`config.mk`:
```
export PLATFORM = asap7
export DESIGN_NAME = vm2002_supplier_loader
export DESIGN_NICKNAME = d
export VERILOG_FILES = /design/src/rtl/vm2002_supplier_loader.sv
export SDC_FILE = /design/constraint.sdc
export NUM_CORES = 1
export LEC_CHECK = 0
export BUFFER_PORTS_ARGS = -buffer_cell BUFx2_ASAP7_75t_R
export CAP_MARGIN = 20
export CORE_AREA = 1 1 15.9 16.1
export CORNER = WC
export DETAILED_ROUTE_END_ITERATION = 10
export DIE_AREA = 0 0 16.9 17.1
export HOLD_SLACK_MARGIN = 6.0
export PLACE_DENSITY = 0.61
export RECOVER_POWER = 100
export SYNTH_ARGS = -nofsm -noshare
export SYNTH_HDL_FRONTEND = slang
export SYNTH_SLANG_ARGS = --single-unit
```
`constraint.sdc`:
```
# times in ps, capacitances in fF
create_clock -name clk -period 600 [get_ports clk]
set_input_delay 60 -clock clk [delete_from_list [all_inputs] [get_ports clk]]
set_output_delay 60 -clock clk [all_outputs]
set_load 1 [all_outputs]
```
`src/rtl/vm2002_supplier_loader.sv`:
```
// Supplier-side transmitter for the VM2002 vending machine: buffers restock
// requests and replays them as single-cycle transactions of at most 15 units.
package vm2002_common_pkg;
  typedef logic [2:0] item_t;
endpackage

module vm2002_supplier_loader
  import vm2002_common_pkg::*;
#(
  parameter int DEPTH      = 4,
  parameter int GAP_CYCLES = 2
) (
  input  logic                     clk,
  input  logic                     hrst,
  input  logic                     srst,
  input  logic                     load_en,
  input  logic                     req_valid,
  input  item_t                    req_item,
  input  logic [7:0]               req_count,
  input  logic [7:0]               req_cost,
  output logic                     req_ready,
  output logic                     valid,
  output item_t                    item,
  output logic [3:0]               count,
  output logic [7:0]               cost,
  output logic                     busy,
  output logic [$clog2(DEPTH):0]   fifo_level,
  output logic [7:0]               tx_total
);

  localparam int AW = $clog2(DEPTH);
  localparam int LW = AW + 1;
  localparam int GW = (GAP_CYCLES > 1) ? $clog2(GAP_CYCLES) : 1;
  localparam logic [GW-1:0] GAP_LOAD = GW'(GAP_CYCLES - 1);

  localparam logic [1:0] ST_IDLE = 2'd0;
  localparam logic [1:0] ST_SEND = 2'd1;
  localparam logic [1:0] ST_GAP  = 2'd2;

  // Valid/ready: a request is accepted on any edge where req_valid && req_ready;
  // valid is a one-cycle strobe with no back-pressure from the machine.

  item_t        mem_item  [DEPTH];
  logic [7:0]   mem_count [DEPTH];
  logic [7:0]   mem_cost  [DEPTH];
  logic [AW-1:0] wr_ptr;
  logic [AW-1:0] rd_ptr;
  logic [LW-1:0] level;
  logic          full;
  logic          empty;
  logic          push;
  logic          pop;

  logic [1:0]    state;
  logic [GW-1:0] gap_cnt;
  logic [7:0]    remaining;
  item_t         w_item;
  logic [7:0]    w_cost;

  item_t         head_item;
  logic [7:0]    head_count;
  logic [7:0]    head_cost;
  logic [3:0]    head_chunk;
  logic [3:0]    rem_chunk;
  logic          gap_done;
  logic          start_req;

  assign full       = (level == LW'(DEPTH));
  assign empty      = (level == '0);
  assign push       = req_valid && !full;
  assign pop        = start_req;
  assign req_ready  = !full;
  assign fifo_level = level;
  assign busy       = (state != ST_IDLE) || !empty;

  assign head_item  = mem_item[rd_ptr];
  assign head_count = mem_count[rd_ptr];
  assign head_cost  = mem_cost[rd_ptr];

  always_comb begin
    head_chunk = (head_count > 8'd15) ? 4'd15 : head_count[3:0];
    rem_chunk  = (remaining > 8'd15) ? 4'd15 : remaining[3:0];
    gap_done   = (state == ST_GAP) && (gap_cnt == '0);
    // A new request may start from IDLE, or straight out of a finished gap
    // once the current request has no chunks left.
    start_req  = load_en && !empty &&
                 ((state == ST_IDLE) || (gap_done && (remaining == '0)));
  end

  always_ff @(posedge clk) begin
    if (push && !srst) begin
      mem_item[wr_ptr]  <= req_item;
      mem_count[wr_ptr] <= req_count;
      mem_cost[wr_ptr]  <= req_cost;
    end
  end

  always_ff @(posedge clk or negedge hrst) begin
    if (!hrst) begin
      wr_ptr <= '0;
      rd_ptr <= '0;
      level  <= '0;
    end else if (srst) begin
      wr_ptr <= '0;
      rd_ptr <= '0;
      level  <= '0;
    end else begin
      if (push) wr_ptr <= wr_ptr + 1'b1;
      if (pop)  rd_ptr <= rd_ptr + 1'b1;
      case ({push, pop})
        2'b10:   level <= level + 1'b1;
        2'b01:   level <= level - 1'b1;
        default: level <= level;
      endcase
    end
  end

  always_ff @(posedge clk or negedge hrst) begin
    if (!hrst) begin
      state     <= ST_IDLE;
      gap_cnt   <= '0;
      remaining <= '0;
      w_item    <= '0;
      w_cost    <= '0;
      valid     <= 1'b0;
      item      <= '0;
      count     <= '0;
      cost      <= '0;
      tx_total  <= '0;
    end else if (srst) begin
      state     <= ST_IDLE;
      gap_cnt   <= '0;
      remaining <= '0;
      w_item    <= '0;
      w_cost    <= '0;
      valid     <= 1'b0;
      item      <= '0;
      count     <= '0;
      cost      <= '0;
      tx_total  <= '0;
    end else begin
      case (state)
        ST_IDLE: begin
          valid <= 1'b0;
          if (start_req) begin
            w_item    <= head_item;
            w_cost    <= head_cost;
            valid     <= 1'b1;
            item      <= head_item;
            cost      <= head_cost;
            count     <= head_chunk;
            remaining <= head_count - {4'd0, head_chunk};
            state     <= ST_SEND;
          end
        end
        ST_SEND: begin
          valid    <= 1'b0;
          tx_total <= tx_total + 8'd1;
          gap_cnt  <= GAP_LOAD;
          state    <= ST_GAP;
        end
        ST_GAP: begin
          valid <= 1'b0;
          if (gap_cnt != '0) begin
            gap_cnt <= gap_cnt - 1'b1;
          end else if (remaining != '0) begin
            // Remaining chunks of an accepted request go out even if load_en drops.
            valid     <= 1'b1;
            item      <= w_item;
            cost      <= w_cost;
            count     <= rem_chunk;
            remaining <= remaining - {4'd0, rem_chunk};
            state     <= ST_SEND;
          end else if (start_req) begin
            w_item    <= head_item;
            w_cost    <= head_cost;
            valid     <= 1'b1;
            item      <= head_item;
            cost      <= head_cost;
            count     <= head_chunk;
            remaining <= head_count - {4'd0, head_chunk};
            state     <= ST_SEND;
          end else begin
            state <= ST_IDLE;
          end
        end
        default: begin
          valid <= 1'b0;
          state <= ST_IDLE;
        end
      endcase
    end
  end

endmodule

```
* Word-level counts from Yosys, hierarchy flattened
Memories as Yosys holds them, arrays and structs flattened.
Index checks and enable logic that the tools add are counted.
Widths: inputs -> output; s select.
** Word-level totals
- Register bits :: 53
- RAM bits :: 76
- Output and inout bits :: 29
- Memories kept :: 3
** Operators by class
- Add/sub/neg operators :: 8
- Order comparisons :: 2
- Eq/ne operators :: 8
- Mux-type cells :: 56
- Bitwise gates (word level) :: 1
- Reductions and logical operators :: 25
** Memory list
- mem_cost :: depth 4, width 8, rd ports 1, clocked after Yosys merged registers in 0, wr ports 1, RTL line 45 : logic [7:0] mem_cost [DEPTH];
- mem_count :: depth 4, width 8, rd ports 1, clocked after Yosys merged registers in 0, wr ports 1, RTL line 44 : logic [7:0] mem_count [DEPTH];
- mem_item :: depth 4, width 3, rd ports 1, clocked after Yosys merged registers in 0, wr ports 1, RTL line 43 : item_t mem_item [DEPTH];
** Operators with widths (count)
- $mux 8 :: 14
- $pmux 8 s2 :: 3
- $mux 3 :: 9
- $mux 4 :: 6
- $pmux 3 s2 :: 3
- $gt 8x4->1 const B :: 2
- $sub 8x4->8 :: 2
- $mux 2 :: 7
- $mux 1 :: 10
- $ne 3x3->1 const B :: 3
- $reduce_bool 3->1 :: 3
- $add 8x1->8 const B :: 1
- $logic_not 8->1 :: 1
- $pmux 4 s2 :: 1
- $reduce_bool 2->1 :: 4
- $reduce_bool 8->1 :: 1
- $logic_and 1x1->1 :: 6
- $pmux 2 s3 :: 1
- $add 2x1->2 const B :: 2
- $eq 2x1->1 const B :: 2
- $eq 2x2->1 const B :: 2
- $pmux 1 s2 :: 2
- $reduce_and 2->1 :: 2
- $add 3x1->3 const B :: 1
- 9 further kinds :: 12

* Longest topological paths before layout
Gate-level depths: netlist (run 1).
- Word-level depth :: 10
- Gate-level depth with buffers :: 9
- Gate-level depth less buffers :: 6

* Least setup slack after synthesis (run 1)
No wires, ideal clock.
- Path type :: register -> register
- From :: register level[0], in the netlist fifo_level[0]
- To :: register cost[3]
- Library setup time :: 38.5 ps
- Data arrival time :: 444.7 ps
- Required time :: 561.5 ps
- Path slack :: 116.8 ps
- Cell stages (with the launch flop) :: 9
- Buffers on the path :: 2
- Clock period less this slack :: 483.2 ps
- Cells stage by stage :: DFFASRHQNx1 > NAND2x1 > OA211x2 > BUFx2 > AND2x2 > BUFx2 > OAI21x1 > AO21x1 > OAI21x1
** On the way
- Cells in the longest elaborated chain, start to end :: 9
** Ends and longest elaborated chain
- start: declaration :: RTL line 48 : logic [LW-1:0] level;
- start signal: assignment :: RTL line 111 : 2'b10: level <= level + 1'b1;
- start signal: assignment :: RTL line 112 : 2'b01: level <= level - 1'b1;
- start signal: assignment :: RTL line 113 : default: level <= level;
- $logic_not 3->1 * :: RTL line 69 : assign empty = (level == '0);
- $logic_not 1->1 * :: RTL line 86 : start_req = load_en && !empty &&
- $logic_and 1x1->1 * (2 in a row) :: RTL line 86
- $mux 8 *
- $mux 8 (2 in a row)
- $pmux 8 s2 *
- $mux 8 *
- end signal: assignment :: RTL line 150 : cost <= head_cost;
- end signal: assignment :: RTL line 170 : cost <= w_cost;
- end signal: assignment :: RTL line 179 : cost <= head_cost;
- end: declaration :: RTL line 25 : output logic [7:0] cost,
Mark *: on every way between the ends. The rest lies on a longest branch, timed or not. The select of a mux whose other input is x is not followed.
A chain may end at the register's enable or synchronous reset.

* Worst setup path in the final report (run 1)
- From :: register rd_ptr[1]
- To :: register count[1]
** On the way
- Cells in the longest elaborated chain, start to end :: 8
** Ends and longest elaborated chain
- start: declaration :: RTL line 47 : logic [AW-1:0] rd_ptr;
- start signal: assignment :: RTL line 109 : if (pop) rd_ptr <= rd_ptr + 1'b1;
- $mem_v2 4x8 *
- $gt 8x4->1 :: RTL line 81 : head_chunk = (head_count > 8'd15) ? 4'd15 : head_count[3:0];
- $mux 4 * :: RTL line 81
- $mux 4 * :: RTL line 145, 174
- $mux 4 :: RTL line 166 : end else if (remaining != '0) begin
- $mux 4 :: RTL line 164 : if (gap_cnt != '0) begin
- $pmux 4 s2 * :: RTL line 142 : case (state)
- $mux 4 * :: RTL line 130 : end else if (srst) begin
- end signal: assignment :: RTL line 151 : count <= head_chunk;
- end signal: assignment :: RTL line 171 : count <= rem_chunk;
- end signal: assignment :: RTL line 180 : count <= head_chunk;
- end: declaration :: RTL line 24 : output logic [3:0] count,
Marks and branches as above.

==> impl_metrics.tcl, run 1 <==
set metrics [dict create \
    status "completed" \
    fmax_mhz 1850 \
    synth.avg_cell_area_um2 0.131 \
    net-switching-power_mw 0.383 \
    dr.pass1.iters 4 \
    vias 6852 \
    core-area_um2 221 \
    grt_util_all_layers 0.0827 \
    setup_viol 0 \
    slew-limit-headroom 0.182 \
    syn-cell-area_um2 97.9 \
    leakage_nw 1240 \
    p_per_area_mw_per_mm2 9880 \
    sw_frac_of_total 0.343 \
    dr.first_iter.drc_count 184 \
    cts_setup_buffers 0 \
    die_h_um 17.1 \
    die_width_um 16.9 \
    path_cells "INVx1 > OA211x2 > OR4x1 > OR4x1 > OA211x2 > AO221x1" \
    die-area_um2 289 \
    cts_buffer_depth 2 \
    initial_core_util 0.444 \
    p_int_mw 0.733 \
    synthFlopType "DFFHQNx1" \
    ios 53 \
    path_buf_inv 1 \
    syn_inst 745 \
    synthDominantCellAreaShare 0.226 \
    dp.cells 925 \
    diodes 0 \
    detail_route.wl_per_cell_um 1.94 \
    finalSetupTns_ps 0 \
    wirelength_um 1930 \
    hpwlAfterDp_um 1320 \
    slowest_delay_ps 107 \
    worstHoldPathType "in2async" \
    end_kind "register" \
    vias_per_cell 6.89 \
    crit_type "reg2reg" \
    grt_setup_unrepaired "no" \
    area_growth_pct 15.6 \
    power_frac_comb 0.443 \
    grt_pass1_vias 6367 \
    nets 898 \
    drive_above_1_share 0.304 \
    timing_hold_violations_final 0 \
    dpl_cell_area_um2 104 \
    globalRouteOverflowTotal 0 \
    seqPwrFrac 0.349 \
    worst_ep_arrival_time_ps 649 \
    h-tree-depth 4 \
    period_share 0.899 \
    final_cell_count_no_fill 995 \
    num_rows 55 \
    crit_slowest_cell "OA211x2" \
    power_mw 1.12 \
    clk_latency_ps 123 \
    final_common_cell "AO21x1" \
    critical_path_peak_fanout 20 \
    async_reset_ff_frac 0.411 \
    cp_top_family "compound AO/OA/AOI/OAI gates" \
    grt_pass1_wl_um 3140 \
    worstMarginPinSlew_ps 262 \
    gp_congestion 0.584 \
    yosys_register_bits 129 \
    finalMaxSlewViolations 0 \
    yosys.area.top_type "DFFHQNx1" \
    seq_area_frac_synth 0.432 \
    cts-root-buf "BUFx4" \
    postRouteAntennaNets 0 \
    grt_max_degree 42 \
    period_needed_ps 539 \
    peakVddDrop_v 0.00303 \
    crit_path_start_kind "register" \
    cts_buffers 17 \
    drc_errors 0 \
    finalClockSkew_ps 8.49 \
    final_util 0.513 \
    final_cell_mix "AO21x1, BUFx2, NOR2x1, INVx1, DFFHQNx1" \
    critPathRequiredTime_ps 710 \
    port_buffers 52 \
    cts.sinks 129 \
    synth_warnings 1 \
    stdcell_area_um2 113 \
    cap_violations 0 \
    synth.area.top_cells "DFFHQNx1, DFFASRHQNx1, AO21x1" \
    cts_tree "built" \
    clockPowerShare 0.208 \
    synth_cell_types 37 \
    clk_pin_slew_ps 22 \
]
==> what timing repair did <==
action                                 in CTS  in global routing
endpoints found under the hold margin     110                  0
hold buffers                               40                  0
gates resized for setup                     0                  0
==> cells in the mapped netlist, drive strengths merged (2+ instances only) <==
master     instances
OR2               10
AOI211             3
AO32               6
OR3               11
OR4                4
AO221              6
DFFASRHQN         53
XOR2               2
OA211             44
DFFHQN            76
OR5                3
OA21              37
AND5               2
AND2              15
AO21             114
AND4               6
OAI21             28
AO211              2
INV               82
AND3              12
BUF               57
XNOR2             11
AOI21              4
NAND2             57
NOR2              92
==> registers in the layout, indices dropped and copies added, names as in the netlist <==
register / flops
mem_cost: 32
mem_count: 32
mem_item: 12
cost: 8
remaining: 8
tx_total: 8
w_cost: 8
count: 4
fifo_level: 3
item: 3
w_item: 3
rd_ptr: 2
state: 2
wr_ptr: 2
gap_cnt: 1
valid: 1
==> power by group through the flow <==
stage | logic, mW | registers (mW) | clock network, mW
final | 0.495 | 0.391 | 0.233
after global routing | 0.522 | 0.397 | 0.242
after CTS | 0.495 | 0.391 | 0.235
after detailed placement | 0.488 | 0.396 | 0
after global placement | 0.485 | 0.395 | 0
after floorplan | 0.439 | 0.388 | 0
==> per-layer routing <==
metal / wire length, µm / vias up / part of all wire / global-route usage
M6: 0 / 0 / 0 / 0
M5: 38 / 0 / 0.020 / 0.0196
M2: 827 / 3798 / 0.43 / 0.204
M3: 931 / 304 / 0.48 / 0.160
M7: 0 / - / 0 / 0
M1: - / 2702 / - / -
M4: 132 / 48 / 0.068 / 0.0217
==> final timing paths <==
check                                       from                         to  slack, ps  depth (start not counted)
setup / recovery           rd_ptr[1]$_DFFE_PN0P_       count[1]$_DFFE_PN0P_         61                          6
hold / removal                              hrst  fifo_level[0]$_DFFE_PN0P_          7                          2
setup reg to reg           rd_ptr[1]$_DFFE_PN0P_       count[1]$_DFFE_PN0P_         61                          6
hold reg to reg              cost[0]$_DFFE_PN0P_        cost[0]$_DFFE_PN0P_         81                          1
max in group asynchronous                   hrst      rd_ptr[0]$_DFFE_PN0P_        396                          3
min in group clk                     req_item[2]   mem_item[3][2]$_DFFE_PP_         28                          4
==> kinds of logic (layout without fill, tap and decap cells) <==
family,Yosys count,after routing,share of synthesized area
other,1,53,0.000447
AOI/OAI and AO/OA,250,250,0.269
xor gates and xnor gates,13,13,0.0213
DFF,129,129,0.432
and+or+nand+nor,213,213,0.194
buffers and inverters,139,227,0.0836
==> final cells by class <==
class	instances	area [µm²]
clock buffers	25	5.44
clock inverters	5	0.394
fillers	1163	107
inverters	82	3.59
multi-input cells	476	47.4
flip-flops and latches	129	42.3
well taps	110	3.21
tie cells	53	2.32
repair buffers	115	8.53
==> stage by stage <==
step                worst slack (ps)  hold slack [ps]
finish                          60.8             7.07
global route                    34.5             7.74
CTS                             63.5             10.9
detailed placement              70.0             83.3
global placement                82.9             82.3
floorplan                        117             31.8
(Power assumes the default switching activity.)
==> inputs of run 2 (changes only) <==
Settings changed: BUFFER_PORTS_ARGS -buffer_cell BUFx2_ASAP7_75t_R to -buffer_cell BUFx4_ASAP7_75t_R, CAP_MARGIN 20 to unset.
==> impl_metrics.tcl, run 2 (synthesized netlist as in run 1, its figures left out) <==
set metrics [dict create \
    detail_route.wl_per_cell_um 1.89 \
    stdcell_area_um2 114 \
    num_rows 55 \
    final_cell_count_no_fill 994 \
    drc_errors 0 \
    worst_ep_arrival_time_ps 628 \
    final_cell_mix "AO21x1, NOR2x1, INVx1, DFFHQNx1" \
    vias_per_cell 6.83 \
    power_mw 1.12 \
    end_kind "register" \
    ios 53 \
    post_cts_resized 0 \
    p_int_mw 0.737 \
    dp_slack_ps 90.7 \
    finalClockSkew_ps 8.46 \
    dpl_cell_area_um2 106 \
    finalSetupTns_ps 0 \
    gp_congestion 0.574 \
    port_buffers 52 \
    critPathRequiredTime_ps 710 \
    cts_tree "built" \
    die_width_um 16.9 \
    fmax_mhz 1930 \
    nFillCells 1157 \
    vias 6788 \
    cap_violations 0 \
    grt_pass1_wl_um 3050 \
    core-area_um2 221 \
    final_common_cell "AO21x1" \
    peakVddDrop_v 0.00278 \
    clk_latency_ps 123 \
    top_regs "mem_cost (32), mem_count (32), mem_item (12)" \
    wirelength_um 1880 \
    setup_viol 0 \
    crit_path_start_kind "register" \
    die-area_um2 289 \
    nets 895 \
    dr.pass1.iters 4 \
    holdWs_ps 12.3 \
    m2_length_um 796 \
    grt_max_degree 41 \
    grt_pass1_vias 6219 \
    diodes 0 \
    slew-limit-headroom 0.207 \
    critical_path_peak_fanout 38 \
    dp.cells 926 \
    cts-root-buf "BUFx4" \
    leakage_nw 1300 \
    sw_frac_of_total 0.338 \
    dr.first_iter.drc_count 133 \
    power_frac_comb 0.449 \
    initial_core_util 0.444 \
    clk_pin_slew_ps 21 \
    cts_setup_buffers 0 \
    globalRouteOverflowTotal 0 \
    worstHoldPathType "in2reg" \
    final_util 0.518 \
    period_share 0.863 \
    area_growth_pct 16.8 \
    hpwlAfterDp_um 1260 \
    finalMaxSlewViolations 0 \
    status "completed" \
    die_h_um 17.1 \
    crit_type "reg2reg" \
    clockPowerShare 0.202 \
    multi_input_area_um2 47.4 \
    setup_slack_ps 82.1 \
    cts_buffers 17 \
    h-tree-depth 4 \
    timing_hold_violations_final 0 \
    regArea_um2 42.3 \
    worstMarginPinSlew_ps 254 \
    wl_m3_um 884 \
    period_needed_ps 518 \
    wl_m4_um 147 \
    cts.sinks 129 \
    net-switching-power_mw 0.377 \
    cts_buffer_depth 2 \
    seqPwrFrac 0.349 \
    drive_above_1_share 0.302 \
    grt_util_all_layers 0.0807 \
    grt_setup_unrepaired "no" \
    p_per_area_mw_per_mm2 9760 \
    postRouteAntennaNets 0 \
]
## run 2: final timing paths
path | end | depth (start not counted) | startpoint | slack [ps]
max | count[1]$_DFFE_PN0P_ | 7 | rd_ptr[0]$_DFFE_PN0P_ | 82
min in group asynchronous | rd_ptr[1]$_DFFE_PN0P_ | 4 | hrst | 55
max reg2reg | count[1]$_DFFE_PN0P_ | 7 | rd_ptr[0]$_DFFE_PN0P_ | 82
min | mem_count[2][1]$_DFFE_PP_ | 3 | req_count[1] | 12
min reg2reg | item[0]$_DFFE_PN0P_ | 1 | item[0]$_DFFE_PN0P_ | 82
max in group asynchronous | tx_total[0]$_DFFE_PN0P_ | 5 | hrst | 372
## run 2: area by class of cell
| cell class | count | area share |
|---|---|---|
| Tie cell | 53 | 0.0203 |
| Timing Repair Buffer | 112 | 0.0867 |
| Tap cell | 110 | 0.0281 |
| Multi-Input combinational cell | 476 | 0.414 |
| Inverter | 82 | 0.0314 |
| Clock buffer | 26 | 0.0458 |
| Clock inverter | 6 | 0.00383 |
| Sequential cell | 129 | 0.370 |
## run 2: routing by layer
| metal | global-route usage | share of wire | vias up |
|---|---|---|---|
| M7 | 0 | 0 | - |
| M3 | 0.151 | 0.47 | 312 |
| M6 | 0 | 0 | 0 |
| M1 | - | - | 2698 |
| M2 | 0.201 | 0.42 | 3725 |
| M4 | 0.0240 | 0.078 | 53 |
| M5 | 0.0211 | 0.026 | 0 |
## run 2: worst max-delay path, cell delays in order (launching register included)
cell and delay [ps]:
DFFASRHQNx1 89, BUFx5 75, NAND2x1 21, OA211x2 63
OR4x1 80, OR4x1 63, OA211x2 58, AO221x1 50
## run 2: power by group through the flow
| stage | Combinational [mW] | Sequential [mW] | Clock (mW) |
|---|---|---|---|
| after floorplan | 0.439 | 0.388 | 0 |
| after global placement | 0.494 | 0.394 | 0 |
| after detailed placement | 0.497 | 0.395 | 0 |
| after CTS | 0.501 | 0.390 | 0.228 |
| final | 0.501 | 0.389 | 0.225 |
| after global routing | 0.529 | 0.396 | 0.234 |
## run 2: what timing repair did
| action | in CTS | in global routing |
|---|---|---|
| setup endpoints to repair | 0 | 0 |
| hold buffers | 24 | 12 |
| endpoints found under the hold margin | 140 | 34 |
==> inputs of run 3 (changes only) <==
==> constraint.sdc (replaced) <==
# times in ps, capacitances in fF
create_clock -name clk -period 600 [get_ports clk]
set_input_delay 180 -clock clk [delete_from_list [all_inputs] [get_ports clk]]
set_output_delay 180 -clock clk [all_outputs]
set_load 1 [all_outputs]
==> impl_metrics.tcl, run 3 (synthesized netlist as in run 1, its figures left out) <==
set metrics [dict create \
    status "finished with violations" \
    violations "max-slew violations" \
    period_share 0.957 \
    initial_core_util 0.444 \
    grt_util_all_layers 0.0780 \
    dpl_cell_area_um2 107 \
    crit_path_start_kind "register" \
    cts.sinks 129 \
    wl_m4_um 130 \
    hold_buffers 0 \
    cts_tree "built" \
    r2r_start "rd_ptr[0]$_DFFE_PN0P_" \
    gp_congestion 0.533 \
    dr.pass1.iters 4 \
    p_per_area_mw_per_mm2 10000 \
    clk_pin_slew_ps 23 \
    m2_length_um 795 \
    h-tree-depth 4 \
    worstMarginPinSlew_ps 359 \
    setup_viol 0 \
    groute.layer.m4.usage 0.0210 \
    finalClockSkew_ps 8.05 \
    postRouteAntennaNets 0 \
    cts-root-buf "BUFx4" \
    grt_max_degree 56 \
    path_cells "BUFx3 > NAND2x1 > OA211x2 > OR4x1 > OR4x1 > OA211x2 > AO221x1" \
    final_common_cell "AO21x1" \
    finalMaxSlewViolations 54 \
    nFillCells 1163 \
    dr.first_iter.drc_count 214 \
    final_cell_mix "AO21x1, NOR2x1, INVx1, DFFHQNx1, NAND2x1" \
    worstHoldPathType "reg2reg" \
    drive_above_1_share 0.279 \
    path_buf_inv 1 \
    slowest_delay_ps 113 \
    post_cts_resized 0 \
    gr-usage-m2 0.197 \
    core-area_um2 221 \
    period_needed_ps 574 \
    stdcell_area_um2 112 \
    slew-limit-headroom -0.123 \
    critPathRequiredTime_ps 711 \
    top_regs "mem_cost (32), mem_count (32), mem_item (12)" \
    holdWs_ps 82.0 \
    cp_top_family "compound AO/OA/AOI/OAI gates" \
    hpwlAfterDp_um 1280 \
    die-area_um2 289 \
    worst_ep_arrival_time_ps 685 \
    port_buffers 52 \
    die_width_um 16.9 \
    diodes 0 \
    multi_input_area_um2 47.4 \
    nets 864 \
    peakVddDrop_v 0.00279 \
    die_h_um 17.1 \
    grt_busiest_layer "M2" \
    vias_per_cell 6.81 \
    cts_buffer_depth 2 \
    globalRouteOverflowTotal 0 \
    crit_slowest_cell "BUFx3" \
    startpoint "rd_ptr[0]$_DFFE_PN0P_" \
    ios 53 \
    area_growth_pct 14.6 \
    vias 6557 \
    cts_setup_buffers 0 \
    grt_setup_unrepaired "no" \
    regArea_um2 42.3 \
    crit_type "reg2reg" \
    end_kind "register" \
    timing_hold_violations_final 0 \
    grt_pass1_vias 6022 \
    grt_pass1_wl_um 2960 \
    detail_route.wl_per_cell_um 1.90 \
    critical_path_peak_fanout 55 \
    cap_violations 0 \
    wirelength_um 1830 \
    drc_errors 0 \
    hp-start "cost[3]$_DFFE_PN0P_" \
    finalSetupTns_ps 0 \
    clk_latency_ps 123 \
    wl_m3_um 857 \
    leakage_nw 1270 \
    num_rows 55 \
    use_m3 0.142 \
    fmax_mhz 1740 \
    cts_buffers 17 \
]
run 3: cell count changes in the layout (fill, tap and decap cells not counted), sizes merged:
cell	before	now
BUF	138	105
INV	88	90
run 3: final timing paths:
kind                                    endpoint  slack (ps)  depth (start not counted)
setup / recovery            count[1]$_DFFE_PN0P_          26                          7
hold / removal               cost[3]$_DFFE_PN0P_          82                          1
setup reg to reg            count[1]$_DFFE_PN0P_          26                          7
hold reg to reg              cost[3]$_DFFE_PN0P_          82                          1
max in group asynchronous  w_cost[0]$_DFFE_PN0P_         383                          1
min in group asynchronous  wr_ptr[0]$_DFFE_PN0P_         139                          1
run 3: worst register-to-register path: cells and delay by family, from the launching register on:
| family | cells | stage delay [ps] |
|---|---|---|
| simple gates | 3 | 192 |
| compound gates | 3 | 177 |
| flops | 1 | 81 |
| buf+inv | 1 | 113 |
run 3: metal layers:
metal / vias up / part of all wire
M2: 3603 / 0.43
M1: 2636 / -
M7: - / 0
M5: 0 / 0.027
M6: 0 / 0
M3: 266 / 0.47
M4: 52 / 0.071
run 3: power breakdown:
part           switching, mW  internal, mW  total (mW)
sequential            0.0626         0.326       0.389
combinational          0.236         0.265       0.502
clock                 0.0854         0.149       0.235
run 3: area by class of cell:
class / count / area share
sequential: 129 / 0.377
multi-input combinational: 476 / 0.422
tap: 110 / 0.0286
clock buffer: 24 / 0.0467
timing repair buffer: 81 / 0.0667
tie: 53 / 0.0207
inverter: 82 / 0.0320
clock inverter: 8 / 0.00637
run 3: through the flow:
stage	setup WS, ps	cells	total power [mW]	utilization
2_1_floorplan	99.5	797	0.827	-
3_3_place_gp	73.7	931	0.891	0.484
3_5_place_dp	68.0	931	0.896	0.484
4_1_cts	23.9	963	1.13	0.511
5_1_grt	7.36	963	1.17	0.509
6_report	25.9	963	1.13	0.509
